`src/rtl/coord_pkg.sv`:
```
// Shared definitions for the writable element-coordinate table and its loader.
package coord_pkg;

  localparam int COORD_WIDTH_DEF = 16;

  // Beat layout: z in the low field, x directly above it.
  localparam int BEAT_Z_LSB = 0;

  typedef enum logic [1:0] {
    ST_IDLE  = 2'd0,
    ST_LOAD  = 2'd1,
    ST_CHECK = 2'd2
  } load_state_t;

  function automatic int beat_x_lsb(input int coord_width);
    return BEAT_Z_LSB + coord_width;
  endfunction

endpackage

```
`src/rtl/coord_table_rf.sv`:
```
// Coordinate register file: async-reset clear, one synchronous write port,
// one combinational read port. Out-of-range read addresses return zero.
module coord_table_rf #(
  parameter int DEPTH = 16,
  parameter int AW    = 4,
  parameter int WIDTH = 32
) (
  input  logic             clk,
  input  logic             rst_n,
  input  logic             we,
  input  logic [AW-1:0]    waddr,
  input  logic [WIDTH-1:0] wdata,
  input  logic [AW-1:0]    raddr,
  output logic [WIDTH-1:0] rdata
);

  logic [WIDTH-1:0] mem_reg [DEPTH];

  for (genvar gi = 0; gi < DEPTH; gi++) begin : g_entry
    always_ff @(posedge clk or negedge rst_n) begin
      if (!rst_n) begin
        mem_reg[gi] <= '0;
      end else if (we && (waddr == AW'(gi))) begin
        mem_reg[gi] <= wdata;
      end
    end
  end

  // Decoded mux rather than direct indexing so unmapped addresses fall to zero.
  always_comb begin
    rdata = '0;
    for (int i = 0; i < DEPTH; i++) begin
      if (raddr == AW'(i)) rdata = mem_reg[i];
    end
  end

endmodule

```
`src/rtl/coord_ram_loader.sv`:
```
// Streams per-channel (x, z) pairs into a writable coordinate table and serves
// zero-latency reads. Optional trailing checksum beat: COORD_LOAD_CHECKSUM_EN.
module coord_ram_loader
  import coord_pkg::*;
#(
  parameter int NUM_CHANNELS = 16,
  parameter int DATA_WIDTH   = $clog2(NUM_CHANNELS),
  parameter int COORD_WIDTH  = COORD_WIDTH_DEF
) (
  input  logic                     clk,
  input  logic                     rst_n,
  input  logic                     start,
  input  logic                     abort,
  input  logic                     s_valid,
  output logic                     s_ready,
  input  logic [2*COORD_WIDTH-1:0] s_data,
  output logic                     busy,
  output logic                     done,
  output logic                     table_valid,
  output logic                     load_err,
  input  logic [DATA_WIDTH-1:0]    addr,
  output logic [COORD_WIDTH-1:0]   x_out,
  output logic [COORD_WIDTH-1:0]   z_out
);

  localparam int X_LSB = beat_x_lsb(COORD_WIDTH);

  load_state_t           state_reg, state_next;
  logic [DATA_WIDTH-1:0] idx_reg, idx_next;
  logic                  table_valid_reg, table_valid_next;
  logic                  done_reg, done_next;
  logic                  wr_en;
  logic                  last_beat;
  logic [COORD_WIDTH-1:0] beat_x, beat_z;
  logic [2*COORD_WIDTH-1:0] rd_word;
`ifdef COORD_LOAD_CHECKSUM_EN
  logic [COORD_WIDTH-1:0] sum_reg, sum_next;
  logic                   load_err_reg, load_err_next;
`endif

  assign beat_x    = s_data[X_LSB +: COORD_WIDTH];
  assign beat_z    = s_data[BEAT_Z_LSB +: COORD_WIDTH];
  assign last_beat = (idx_reg == DATA_WIDTH'(NUM_CHANNELS - 1));

  always_ff @(posedge clk or negedge rst_n) begin
    if (!rst_n) begin
      state_reg       <= ST_IDLE;
      idx_reg         <= '0;
      table_valid_reg <= 1'b0;
      done_reg        <= 1'b0;
`ifdef COORD_LOAD_CHECKSUM_EN
      sum_reg         <= '0;
      load_err_reg    <= 1'b0;
`endif
    end else begin
      state_reg       <= state_next;
      idx_reg         <= idx_next;
      table_valid_reg <= table_valid_next;
      done_reg        <= done_next;
`ifdef COORD_LOAD_CHECKSUM_EN
      sum_reg         <= sum_next;
      load_err_reg    <= load_err_next;
`endif
    end
  end

  always_comb begin
    state_next       = state_reg;
    idx_next         = idx_reg;
    table_valid_next = table_valid_reg;
    done_next        = 1'b0;
    wr_en            = 1'b0;
    s_ready          = 1'b0;
`ifdef COORD_LOAD_CHECKSUM_EN
    sum_next         = sum_reg;
    load_err_next    = load_err_reg;
`endif
    case (state_reg)
      ST_IDLE: begin
        // start outranks abort here; abort has nothing to cancel.
        if (start) begin
          state_next       = ST_LOAD;
          idx_next         = '0;
          table_valid_next = 1'b0;
`ifdef COORD_LOAD_CHECKSUM_EN
          sum_next         = '0;
          load_err_next    = 1'b0;
`endif
        end
      end
      ST_LOAD: begin
        s_ready = 1'b1;
        if (abort) begin
          state_next = ST_IDLE;
          idx_next   = '0;
        end else if (s_valid) begin
          wr_en = 1'b1;
`ifdef COORD_LOAD_CHECKSUM_EN
          sum_next = sum_reg + beat_x + beat_z;
`endif
          if (last_beat) begin
            idx_next = '0;
`ifdef COORD_LOAD_CHECKSUM_EN
            state_next = ST_CHECK;
`else
            state_next       = ST_IDLE;
            done_next        = 1'b1;
            table_valid_next = 1'b1;
`endif
          end else begin
            idx_next = idx_reg + DATA_WIDTH'(1);
          end
        end
      end
`ifdef COORD_LOAD_CHECKSUM_EN
      ST_CHECK: begin
        s_ready = 1'b1;
        if (abort) begin
          state_next = ST_IDLE;
        end else if (s_valid) begin
          state_next       = ST_IDLE;
          done_next        = 1'b1;
          table_valid_next = (beat_z == sum_reg);
          load_err_next    = (beat_z != sum_reg);
        end
      end
`endif
      default: state_next = ST_IDLE;
    endcase
  end

  assign busy        = (state_reg != ST_IDLE);
  assign done        = done_reg;
  assign table_valid = table_valid_reg;
`ifdef COORD_LOAD_CHECKSUM_EN
  assign load_err    = load_err_reg;
`else
  assign load_err    = 1'b0;
`endif

  coord_table_rf #(
    .DEPTH (NUM_CHANNELS),
    .AW    (DATA_WIDTH),
    .WIDTH (2*COORD_WIDTH)
  ) u_table (
    .clk   (clk),
    .rst_n (rst_n),
    .we    (wr_en),
    .waddr (idx_reg),
    .wdata ({beat_x, beat_z}),
    .raddr (addr),
    .rdata (rd_word)
  );

  assign x_out = rd_word[X_LSB +: COORD_WIDTH];
  assign z_out = rd_word[BEAT_Z_LSB +: COORD_WIDTH];

endmodule

```
`config.mk`:
```
export PLATFORM = asap7
export DESIGN_NAME = coord_ram_loader
export DESIGN_NICKNAME = d
export VERILOG_FILES = /design/src/rtl/coord_pkg.sv /design/src/rtl/coord_table_rf.sv /design/src/rtl/coord_ram_loader.sv
export SDC_FILE = /design/constraint.sdc
export NUM_CORES = 1
export LEC_CHECK = 0
export BUFFER_PORTS_ARGS = -buffer_cell BUFx2_ASAP7_75t_R
export CELL_PAD_IN_SITES_DETAIL_PLACEMENT = 1
export CELL_PAD_IN_SITES_GLOBAL_PLACEMENT = 1
export CORE_ASPECT_RATIO = 0.75
export CORE_MARGIN = 1
export CORE_UTILIZATION = 52
export CORNER = TC
export CTS_CLUSTER_SIZE = 28
export DETAILED_ROUTE_END_ITERATION = 16
export PLACE_DENSITY = 0.87
export SLEW_MARGIN = 20
export SYNTH_ARGS = -nofsm -noshare
export SYNTH_HDL_FRONTEND = slang
export SYNTH_SLANG_ARGS = --single-unit
```
`constraint.sdc`:
```
# times in ps, capacitances in fF
create_clock -name clk -period 300 [get_ports clk]
set_input_delay 30 -clock clk [delete_from_list [all_inputs] [get_ports clk]]
set_output_delay 30 -clock clk [all_outputs]
set_load 5 [all_outputs]
```
Yosys cells after proc, flatten, opt, wreduce, memory -nomap -nowiden
Index checks and enable logic that the tools add are counted.
- bits in registers: 520
- bits of input ports: 41
- output and inout bits: 37
- word-level logic and storage cells: 121
- $add $sub $neg: 1
- eq/ne operators: 37
- multiplexer cells: 39
- reduce and logical (&&, ||, !) cells: 24
- operator list (cell ; count):
    two-way mux 32 bit ; 16
    == test 4 bit (second input constant) ; 16
    == test 4 x 3 -> 1 bit (second input constant) ; 8
    == test 4 x 2 -> 1 bit (second input constant) ; 4
    logical AND 1 bit ; 16
    two-way mux 4 bit ; 4
    two-way mux 1 bit ; 12
    == test 4 x 1 -> 1 bit (second input constant) ; 2
    zero test 4 bit ; 2
    two-way mux 2 bit ; 4
    inequality test 2 bit (second input constant) ; 4
    one-hot mux 4 bit (2 select lines) ; 1
    inequality test 3 bit (second input constant) ; 2
    AND reduction 3 bit ; 2
    AND reduction 5 bit ; 1
    adder 4 x 1 -> 4 bit (second input constant) ; 1
    one-hot mux 2 bit (2 select lines) ; 1
    nonzero test 2 bit ; 2
    == test 2 x 1 -> 1 bit (second input constant) ; 1
    zero test 2 bit ; 1
    one-hot mux 1 bit (2 select lines) ; 1

Depth between registers and ports, before layout
Gate-level depths: netlist of the first run.
- depth after elaboration: 17
- mapped depth: 9
- depth with buffers taken out: 6

Hierarchy
Synthesis of the first run repeated with hierarchy kept, for this count alone.
- cell total of the unflattened synthesis: 2410
- area, all modules: 373.379 um^2
- modules (own cells, without submodules) (module ; times used ; cells an instance ; area an instance (um^2) ; seq. area each (um^2)):
    coord_table_rf ; 1 ; 2368 ; 367.795 ; 194.089
    coord_ram_loader ; 1 ; 42 ; 5.584 ; 2.654

Worst setup path before layout of the first run
No wires, ideal clock.
- kind: register -> register
- start: register idx_reg[2]
- end: register u_table.mem_reg[100] in the netlist's numbering
- library setup time: 19.2 ps
- data arrival time: 257.2 ps
- required time: 280.8 ps
- path slack: 23.6 ps
- cell stages (with the launch flop): 7
- buffers on the path: 2
- clock period less this slack: 276.4 ps
- path through: DFFASRHQNx1 > OR3x1 > OR3x1 > BUFx3 > NOR2x2 > BUFx2 > AO21x1
- cells in the longest elaborated chain, start to end: 2
- ends and longest elaborated chain (what ; RTL line ; RTL):
    start, declared ; coord_ram_loader.sv:29 ; logic [DATA_WIDTH-1:0] idx_reg, idx_next;
    start signal, assigned ; coord_ram_loader.sv:57 ; idx_reg <= idx_next;
    == test 4 bit ; coord_table_rf.sv:23 ; end else if (we && (waddr == AW'(gi))) begin
    logical AND 1 bit ; coord_table_rf.sv:23 ;
    end signal, assigned by index ; coord_table_rf.sv:24 ; mem_reg[gi] <= wdata;
    end, declared ; coord_table_rf.sv:17 ; logic [WIDTH-1:0] mem_reg [DEPTH];
Every way passes these cells.
A chain may end at the register's enable or synchronous reset.

Worst setup path after layout of the first run
- start: register u_table.mem_reg[350] in the netlist's numbering
- end: output port x_out[14]
- cells in the longest elaborated chain, start to end: 11
- ends and longest elaborated chain (what ; RTL line ; RTL):
    two-way mux 32 bit (11 in a row) ; coord_table_rf.sv:33 ; if (raddr == AW'(i)) rdata = mem_reg[i];
    end, declared ; coord_ram_loader.sv:22 ; output logic [COORD_WIDTH-1:0] x_out,
Every way passes these cells.

==> flow_summary.toml, run 1 <==
[run_status]
outcome = "complete, but fails checks"
violations = "setup timing"

[die]
start_util_pct = 52.5
design.core.area_um2 = 723
dieArea_um2 = 844
die_w_um = 33.2
die_h_um = 25.4
rows = 86
io_pins = 78

[sta]
period_share_pct = 129
final.min_clock_period_ps = 388
fmax_mhz = 2580
finClkSkew_ps = 14.7
tightest_slew_ps = 219
holdWs_ps = 4.24
maxSlewViolCount = 0
tns_ps = -2284
worst_slack_ps = -87.7
slew-limit-headroom_pct = 31.6
hold_viol = 0
grt_setup_unrepaired = "true"
setup_violations = 157

[layout]
n_antenna_cell = 0
drive_gt1_share_pct = 25.6
fill_cells = 4973
utilization_pct = 62.2
largest_reg_flops = 512
fin_nets = 3275
syn2layout_area_growth_pct = 18.4

[run]
cap_violations = 0

[global_route]
m2_usage_pct = 36.2
grt_overflow = 0
grt_use_m3_pct = 30.9
grtUsageTotal_pct = 14.7
grt_pass1_wl_mm = 15.7
grt_pass1_vias = 26100
busiest_layer = "M2"
grt_use_m4_pct = 3.30
grt_max_degree = 87

[critical_path]
required_ps = 270
critPathMaxFanout = 2
worstPathArrival_ps = 358
cp-start-kind = "register"
worstReg2RegEnd = "u_table.mem_reg[203]$_DFFE_PN0P_"
critPathCaptureType = "primary output"
r2r_slack_ps = -12
crit_type = "register to primary output"
r2r_start = "state_reg[0]$_DFFE_PN0P_"
r2r_cells = 7

[hold_path]
hold_end = "u_table.mem_reg[33]$_DFFE_PN0P_"
min_from = "s_data[1]"
hold_path.class = "primary input to register"
hold_depth = 4

[clock_network]
clk_pin_slew_worst_paths_ps = 25
cts_buffers = 27
cts.sinks = 519
cts_tree = "built"
htreeDepth = 1
ctsLongestPathBuffers = 3
clk_latency_ps = 105
root_buffer = "BUFx8"

[synth]
syn_area_per_cell_um2 = 0.155
yosysWarnings = 1
synth_most_common_cell = "AO21x1"
synthTopCellsByCount = "615 x AO21x1, 526 x NOR2x1, 519 x DFFASRHQNx1, 128 x OA21x2, 123 x BUFx2"
synth_cell_type_count = 41
netlist_instances = 2445
yosys.area.top_type = "DFFASRHQNx1"
netlist_top_cells_area = "DFFASRHQNx1 52%, AO21x1 14%, NOR2x1 12%"
synth_area_um2 = 380
synth_ff_type = "DFFASRHQNx1"
yosysSeqAreaShare_pct = 51.8
ys_async_sr_fraction_pct = 100
synth_top_area_share_pct = 51.8
ys_ff_latch = 519

[detailed_routing]
drtIter0Drc = 969
drt_drc_violations_left = 0
post_drt_wl_per_cell_um = 3.14
drtAntennaViolNets = 0
dr.pass1.iters = 4
vias = 28700
viasPerCell = 8.27
wirelength_mm = 10.9

[placed_design]
place_congestion = 0.608
dp_hpwl_mm = 6.93
io_buffers = 76

[pwr]
ir_drop_mv = 5.17
power_density_mw_per_mm2 = 10900
power_mw = 4.88
leakage_nw = 366
metal layers:
layer | share of wire [%] | routed length [um]
M7 | 0 | 0
M6 | 0.028 | 3
M5 | 1.7 | 186
M4 | 17 | 1820
M3 | 51 | 5500
M2 | 31 | 3380
metrics by stage:
step           worst slack [ps]  cell area (um2)  cells
2_1_floorplan              23.6              403   2963
3_3_place_gp              -44.6              419   3239
3_5_place_dp              -44.7              419   3239
4_1_cts                   -85.0              443   3437
5_1_grt                   -94.7              450   3469
6_report                  -87.7              450   3469
power breakdown:
part	switching (mW)	internal, mW	total [mW]
combinational	0.532	0.590	1.12
sequential	0.180	2.13	2.31
clock	0.725	0.729	1.45
placed cells by master (no fill, tap or decap), types with 37 or more instances in the layout:
cell type    Yosys  routed
AND2x2          38      37
AO21x1         615     615
BUFx2          123     134
BUFx3           38     223
BUFx6f          46      81
DFFASRHQNx1    519     519
NOR2x1         526     507
OA21x2         128     128
OAI22x1         84      84
OR3x1           57      55
TIEHIx1          1     519
cell families (layout without fill, tap and decap cells):
logic type	count (synthesis)	in the layout	share of synthesized area (%)
buf+inv	257	547	6.17
xor+xnor	2	2	0.0844
other cells	2	520	0.0230
compound gates	942	942	24.9
flops	519	519	51.8
simple gates	723	723	17.0
critical path, stage by stage (launching register included):
cell	delay (ps)
DFFASRHQNx1	63
AND2x2	26
AO21x1	22
OA33x2	35
AO221x1	32
OA211x2	37
OAI21x1	13
BUFx3	24
worst max-delay path by stage:
stage / from / end / slack, ps / depth (start not counted)
after global routing: u_table.mem_reg[350]$_DFFE_PN0P_ / x_out[14] / -95 / 7
final: u_table.mem_reg[350]$_DFFE_PN0P_ / x_out[14] / -88 / 7
after floorplan: idx_reg[2]$_DFFE_PN0P_ / u_table.mem_reg[100]$_DFFE_PN0P_ / 24 / 6
after CTS: u_table.mem_reg[344]$_DFFE_PN0P_ / x_out[8] / -85 / 7
after detailed placement: addr[0] / x_out[5] / -45 / 9
after global placement: addr[0] / x_out[5] / -45 / 9
layout make-up:
cell class | count | area [um2] | share of cell area (%)
Clock buffer | 40 | 10.3 | 2.29
Clock inverter | 8 | 0.875 | 0.194
Inverter | 25 | 1.22 | 0.272
Multi-Input combinational cell | 1667 | 162 | 36.0
Sequential cell | 519 | 197 | 43.7
Tap cell | 216 | 6.30 | 1.40
Tie cell | 520 | 22.7 | 5.05
Timing Repair Buffer | 474 | 49.7 | 11.0
timing repair:
item                       CTS  global route
hold endpoints to repair   623             0
pin swaps                   84            46
setup buffers               62            21
resized for setup           47            62
hold buffers                88             0
setup endpoints to repair  246           191
cloned                       0             9
No activity file was read; power rests on OpenSTA's default activity.
==> run 2: changes to the inputs <==
--- a/config.mk
+++ b/config.mk
@@ -6,6 +6,7 @@
 export NUM_CORES = 1
 export LEC_CHECK = 0
 export BUFFER_PORTS_ARGS = -buffer_cell BUFx2_ASAP7_75t_R
+export CAP_MARGIN = 20
 export CELL_PAD_IN_SITES_DETAIL_PLACEMENT = 1
 export CELL_PAD_IN_SITES_GLOBAL_PLACEMENT = 1
 export CORE_ASPECT_RATIO = 0.75
==> constraint.sdc (replaced) <==
# times in ps, capacitances in fF
create_clock -name clk -period 300 [get_ports clk]
set_input_delay 15 -clock clk [delete_from_list [all_inputs] [get_ports clk]]
set_output_delay 15 -clock clk [all_outputs]
set_load 5 [all_outputs]
==> flow_summary.toml, run 2 (synthesized netlist as in run 1, its figures left out) <==
[critical_path]
crit_type = "register to primary output"
crit_end = "x_out[8]"
worstPathArrival_ps = 355
cp_slowest_stage_delay_ps = 67
r2r_cells = 10
critPathMaxFanout = 2
cp-start-kind = "register"
cp_top_family = "compound AO/OA/AOI/OAI gates"
cp_num_buf_inv = 1
slowest_stage = "DFFASRHQNx1"
path_cells = "AND2x2 -> AO21x1 -> OA33x2 -> OA211x2 -> NOR2x1 -> OR4x1 -> BUFx3"
cp.depth = 7
critPathCaptureType = "primary output"
worstReg2RegEnd = "u_table.mem_reg[101]$_DFFE_PN0P_"
r2r_slack_ps = -21
r2r_start = "idx_reg[2]$_DFFE_PN0P_"
crit_start = "u_table.mem_reg[344]$_DFFE_PN0P_"
required_ps = 285

[layout]
largest_reg_flops = 512
utilization_pct = 62.2
fill_cells = 4915
most-common-layout-cells = "615 x AO21x1, 519 x DFFASRHQNx1, 519 x TIEHIx1"
n_antenna_cell = 0
fin_nets = 3293
syn2layout_area_growth_pct = 18.3
final_common_cell = "AO21x1"
drive_gt1_share_pct = 25.9

[sta]
slew-limit-headroom_pct = 30.0
tightest_slew_ps = 224
holdWs_ps = 9.44
worst_slack_ps = -70.1
finClkSkew_ps = 12.3
grt_setup_unrepaired = "true"
maxSlewViolCount = 0
hold_viol = 0
final.min_clock_period_ps = 370
fmax_mhz = 2700
setup_violations = 94
period_share_pct = 123

[global_route]
grt_pass1_wl_mm = 15.4
grt_overflow = 0
grtUsageTotal_pct = 14.4
grt_max_degree = 82
grt_pass1_vias = 25900

[detailed_routing]
drtIter0Drc = 871
dr.pass1.iters = 4
viasPerCell = 8.15
route.m3.wl_mm = 5.36
wirelength_mm = 10.6
drt_drc_violations_left = 0
drtAntennaViolNets = 0
m4WireLength_mm = 1.75
post_drt_wl_per_cell_um = 3.04
drt-m2-wl_mm = 3.34
vias = 28400

[placed_design]
io_buffers = 76
place_congestion = 0.611
dp_hpwl_mm = 6.88

[die]
io_pins = 78
dieArea_um2 = 844
design.core.area_um2 = 723
rows = 86
die_h_um = 25.4
start_util_pct = 52.5
die_w_um = 33.2

[run_status]
violations = "setup timing"
outcome = "complete, but fails checks"

[pwr]
ir_drop_mv = 6.43
power_density_mw_per_mm2 = 10900
leakage_nw = 365

[clock_network]
cts.sinks = 519
clk_pin_slew_worst_paths_ps = 20
clk_latency_ps = 102
htreeDepth = 1
cts_buffers = 27
ctsLongestPathBuffers = 3
root_buffer = "BUFx8"
cts_tree = "built"

[run]
cap_violations = 0

[hold_path]
hold_path.class = "primary input to register"
min_from = "abort"
## run 2: cell types whose count changed in the layout (fill, tap and decap cells not counted), sizes merged
cell     delta
BUF        +19
CKINVDC     -1
INV         +1
## run 2: tightest hold or removal path: stages
cell and delay (ps):
BUFx2 13, BUFx2 16, BUFx2 17, BUFx2 19
INVx1 13, OA211x2 33
## run 2: repair_timing
item / in CTS / in global routing
gates resized for setup: 36 / 77
hold endpoints to repair: 1031 / 0
setup endpoints to repair: 202 / 118
setup buffers: 54 / 37
pin swaps: 67 / 44
hold buffers: 125 / 0
gates cloned: 0 / 9
## run 2: stage by stage
| stage | TNS [ps] | power [mW] | cell area, um2 | setup slack (ps) | std cells |
|---|---|---|---|---|---|
| CTS | -1322 | 4.83 | 441 | -68.5 | 3444 |
| global route | -2505 | 5.00 | 450 | -76.8 | 3488 |
| detailed placement | -478 | 3.29 | 415 | -17.4 | 3216 |
| finish | -1765 | 4.89 | 450 | -70.1 | 3488 |
| global placement | -203 | 3.27 | 415 | -16.2 | 3216 |
| floorplan | 0 | 3.08 | 403 | 23.6 | 2963 |
## run 2: layer usage
layer | track usage [%] | share of wire [%] | vias up
M7 | 0 | 0 | -
M4 | 3.03 | 16 | 155
M2 | 35.3 | 32 | 16200
M6 | 0 | 0 | 0
M5 | 1.53 | 1.5 | 2
M3 | 30.5 | 51 | 2503
M1 | - | - | 9518
## run 2: worst min-delay path by stage
stage	to	slack (ps)	cells past startpoint
6_report	idx_reg[2]$_DFFE_PN0P_	9	6
5_1_grt	u_table.mem_reg[77]$_DFFE_PN0P_	7	5
4_1_cts	idx_reg[2]$_DFFE_PN0P_	0.9	6
3_5_place_dp	u_table.mem_reg[87]$_DFFE_PN0P_	26	1
2_1_floorplan	done$_DFF_PN0_	-6	0
3_3_place_gp	u_table.mem_reg[87]$_DFFE_PN0P_	27	1
## run 2: where the power goes
| group | switching (mW) | internal (mW) | leakage [nW] | total (mW) |
|---|---|---|---|---|
| Clock | 0.716 | 0.746 | 17.0 | 1.46 |
| Combinational | 0.530 | 0.593 | 245 | 1.12 |
| Sequential | 0.181 | 2.13 | 102 | 2.31 |
## run 2: final cells by class
class | instances | area (um2) | area share, %
Clock inverter | 8 | 0.656 | 0.146
Timing Repair Buffer | 492 | 50.0 | 11.1
Inverter | 25 | 1.24 | 0.276
Tap cell | 216 | 6.30 | 1.40
Multi-Input combinational cell | 1667 | 162 | 35.9
Tie cell | 520 | 22.7 | 5.06
Sequential cell | 519 | 197 | 43.7
Clock buffer | 41 | 10.6 | 2.35
==> run 3: changes to the inputs <==
--- a/config.mk
+++ b/config.mk
@@ -11,11 +11,11 @@
 export CELL_PAD_IN_SITES_GLOBAL_PLACEMENT = 1
 export CORE_ASPECT_RATIO = 0.75
 export CORE_MARGIN = 1
-export CORE_UTILIZATION = 52
+export CORE_UTILIZATION = 50
 export CORNER = TC
 export CTS_CLUSTER_SIZE = 28
 export DETAILED_ROUTE_END_ITERATION = 16
-export PLACE_DENSITY = 0.87
+export PLACE_DENSITY = 0.84
 export SLEW_MARGIN = 20
 export SYNTH_ARGS = -nofsm -noshare
 export SYNTH_HDL_FRONTEND = slang
==> flow_summary.toml, run 3 (synthesized netlist as in run 1, its figures left out) <==
[sta]
final.min_clock_period_ps = 372
tns_ps = -1637
maxSlewViolCount = 0
holdWs_ps = 7.74
tightest_slew_ps = 185
period_share_pct = 124
worst_slack_ps = -71.8
slew-limit-headroom_pct = 42.3
finClkSkew_ps = 11.1
setup_violations = 80
fmax_mhz = 2690
grt_setup_unrepaired = "true"
hold_viol = 0

[critical_path]
slowest_stage = "DFFASRHQNx1"
r2r_start = "idx_reg[2]$_DFFE_PN0P_"
critPathCaptureType = "primary output"
cp-start-kind = "register"
crit_type = "register to primary output"
required_ps = 285
critPathMaxFanout = 2
crit_start = "u_table.mem_reg[344]$_DFFE_PN0P_"
cp_slowest_stage_delay_ps = 66
r2r_slack_ps = -21
worstPathArrival_ps = 357
r2r_cells = 8
path_cells = "AND2x2 -> AO21x1 -> OA33x2 -> OA211x2 -> NOR2x1 -> OR4x1 -> BUFx3"

[run_status]
outcome = "complete, but fails checks"
violations = "setup timing"

[clock_network]
ctsLongestPathBuffers = 3
htreeDepth = 1
cts_tree = "built"
cts_buffers = 27
root_buffer = "BUFx8"
clk_pin_slew_worst_paths_ps = 20
cts.sinks = 519
clk_latency_ps = 102

[detailed_routing]
drt_drc_violations_left = 0
dr.pass1.iters = 4
drtAntennaViolNets = 0
drtIter0Drc = 849
wirelength_mm = 10.8
post_drt_wl_per_cell_um = 3.08
viasPerCell = 8.14
vias = 28400

[pwr]
p_comb_share_pct = 22.8
clockPowerShare_pct = 29.6
p_switching_mw = 1.43
p_int_mw = 3.42
pwr-share-seq_pct = 47.5
power_mw = 4.85
ir_drop_mv = 7.44
power_density_mw_per_mm2 = 10700
swShare_pct = 29.5
leakage_nw = 371

[global_route]
grtUsageTotal_pct = 13.7
grt_max_degree = 96
grt_overflow = 0
busiest_layer = "M2"
grt_pass1_wl_mm = 15.2
grt_use_m4_pct = 3.61
grt_use_m3_pct = 28.2
m2_usage_pct = 33.8
grt_pass1_vias = 25700

[die]
die_h_um = 25.9
rows = 88
dieArea_um2 = 875
start_util_pct = 50.3
design.core.area_um2 = 756
die_w_um = 33.8
io_pins = 78

[layout]
syn2layout_area_growth_pct = 18.8
drive_gt1_share_pct = 25.9
largest_reg_flops = 512
most-common-layout-cells = "615 x AO21x1, 519 x DFFASRHQNx1, 519 x TIEHIx1"
fin_nets = 3290
final_common_cell = "AO21x1"
n_antenna_cell = 0
utilization_pct = 59.8
design_area_um2 = 452

[hold_path]
min_from = "s_data[7]"
hold_depth = 5
hold_path.class = "primary input to register"

[placed_design]
dp_hpwl_mm = 6.84
place_congestion = 0.592
io_buffers = 76
place_area_um2 = 415

[run]
cap_violations = 0
==> run 3: metrics by stage <==
step | cells | worst slack, ps
after floorplan | 2963 | 23.6
after global placement | 3206 | -21.2
after detailed placement | 3206 | -22.9
after CTS | 3440 | -75.1
after global routing | 3490 | -84.1
final | 3490 | -71.8
==> run 3: final timing paths <==
| check | end |
|---|---|
| setup / recovery | x_out[8] |
| hold / removal | u_table.mem_reg[103]$_DFFE_PN0P_ |
| setup reg to reg | u_table.mem_reg[13]$_DFFE_PN0P_ |
| hold reg to reg | table_valid$_DFFE_PN0P_ |
| max in group asynchronous | u_table.mem_reg[69]$_DFFE_PN0P_ |
| min in group asynchronous | u_table.mem_reg[473]$_DFFE_PN0P_ |
==> run 3: power groups by stage <==
| stage | Clock [mW] | Sequential [mW] | Combinational (mW) |
|---|---|---|---|
| finish | 1.44 | 2.31 | 1.11 |
| global route | 1.49 | 2.32 | 1.15 |
| CTS | 1.43 | 2.30 | 1.06 |
| detailed placement | 0 | 2.36 | 0.934 |
| global placement | 0 | 2.35 | 0.920 |
| floorplan | 0 | 2.33 | 0.756 |
==> run 3: worst max-delay path: cells and delay by family, from the launching register on <==
family / cells / cell delay, ps
DFF: 1 / 66
AOI/OAI and AO/OA: 3 / 98
buffers and inverters: 1 / 24
and+or+nand+nor: 3 / 64
==> run 3: metal layers <==
| layer | vias up | share of wire [%] | routed length [um] |
|---|---|---|---|
| M7 | - | 0 | 0 |
| M5 | 0 | 1.5 | 165 |
| M6 | 0 | 0 | 0 |
| M2 | 16200 | 32 | 3410 |
| M3 | 2495 | 50 | 5360 |
| M4 | 154 | 17 | 1820 |
| M1 | 9512 | - | - |
==> run 3: layout make-up <==
| class | count | area, um2 |
|---|---|---|
| repair buffers | 489 | 51.7 |
| multi-input cells | 1667 | 162 |
| inverters | 25 | 1.24 |
| tie cells | 520 | 22.7 |
| fillers | 5142 | 304 |
| clock buffers | 37 | 9.89 |
| well taps | 221 | 6.44 |
| flip-flops and latches | 519 | 197 |
| clock inverters | 12 | 1.04 |
==> run 3: repair_timing <==
item | 4_1_cts | 5_1_grt
cloned | 0 | 18
resized for setup | 37 | 100
pin swaps | 83 | 33
setup buffers | 55 | 36
endpoints found under the hold margin | 1037 | 0
endpoints found under the setup margin | 127 | 194
hold buffers | 130 | 0
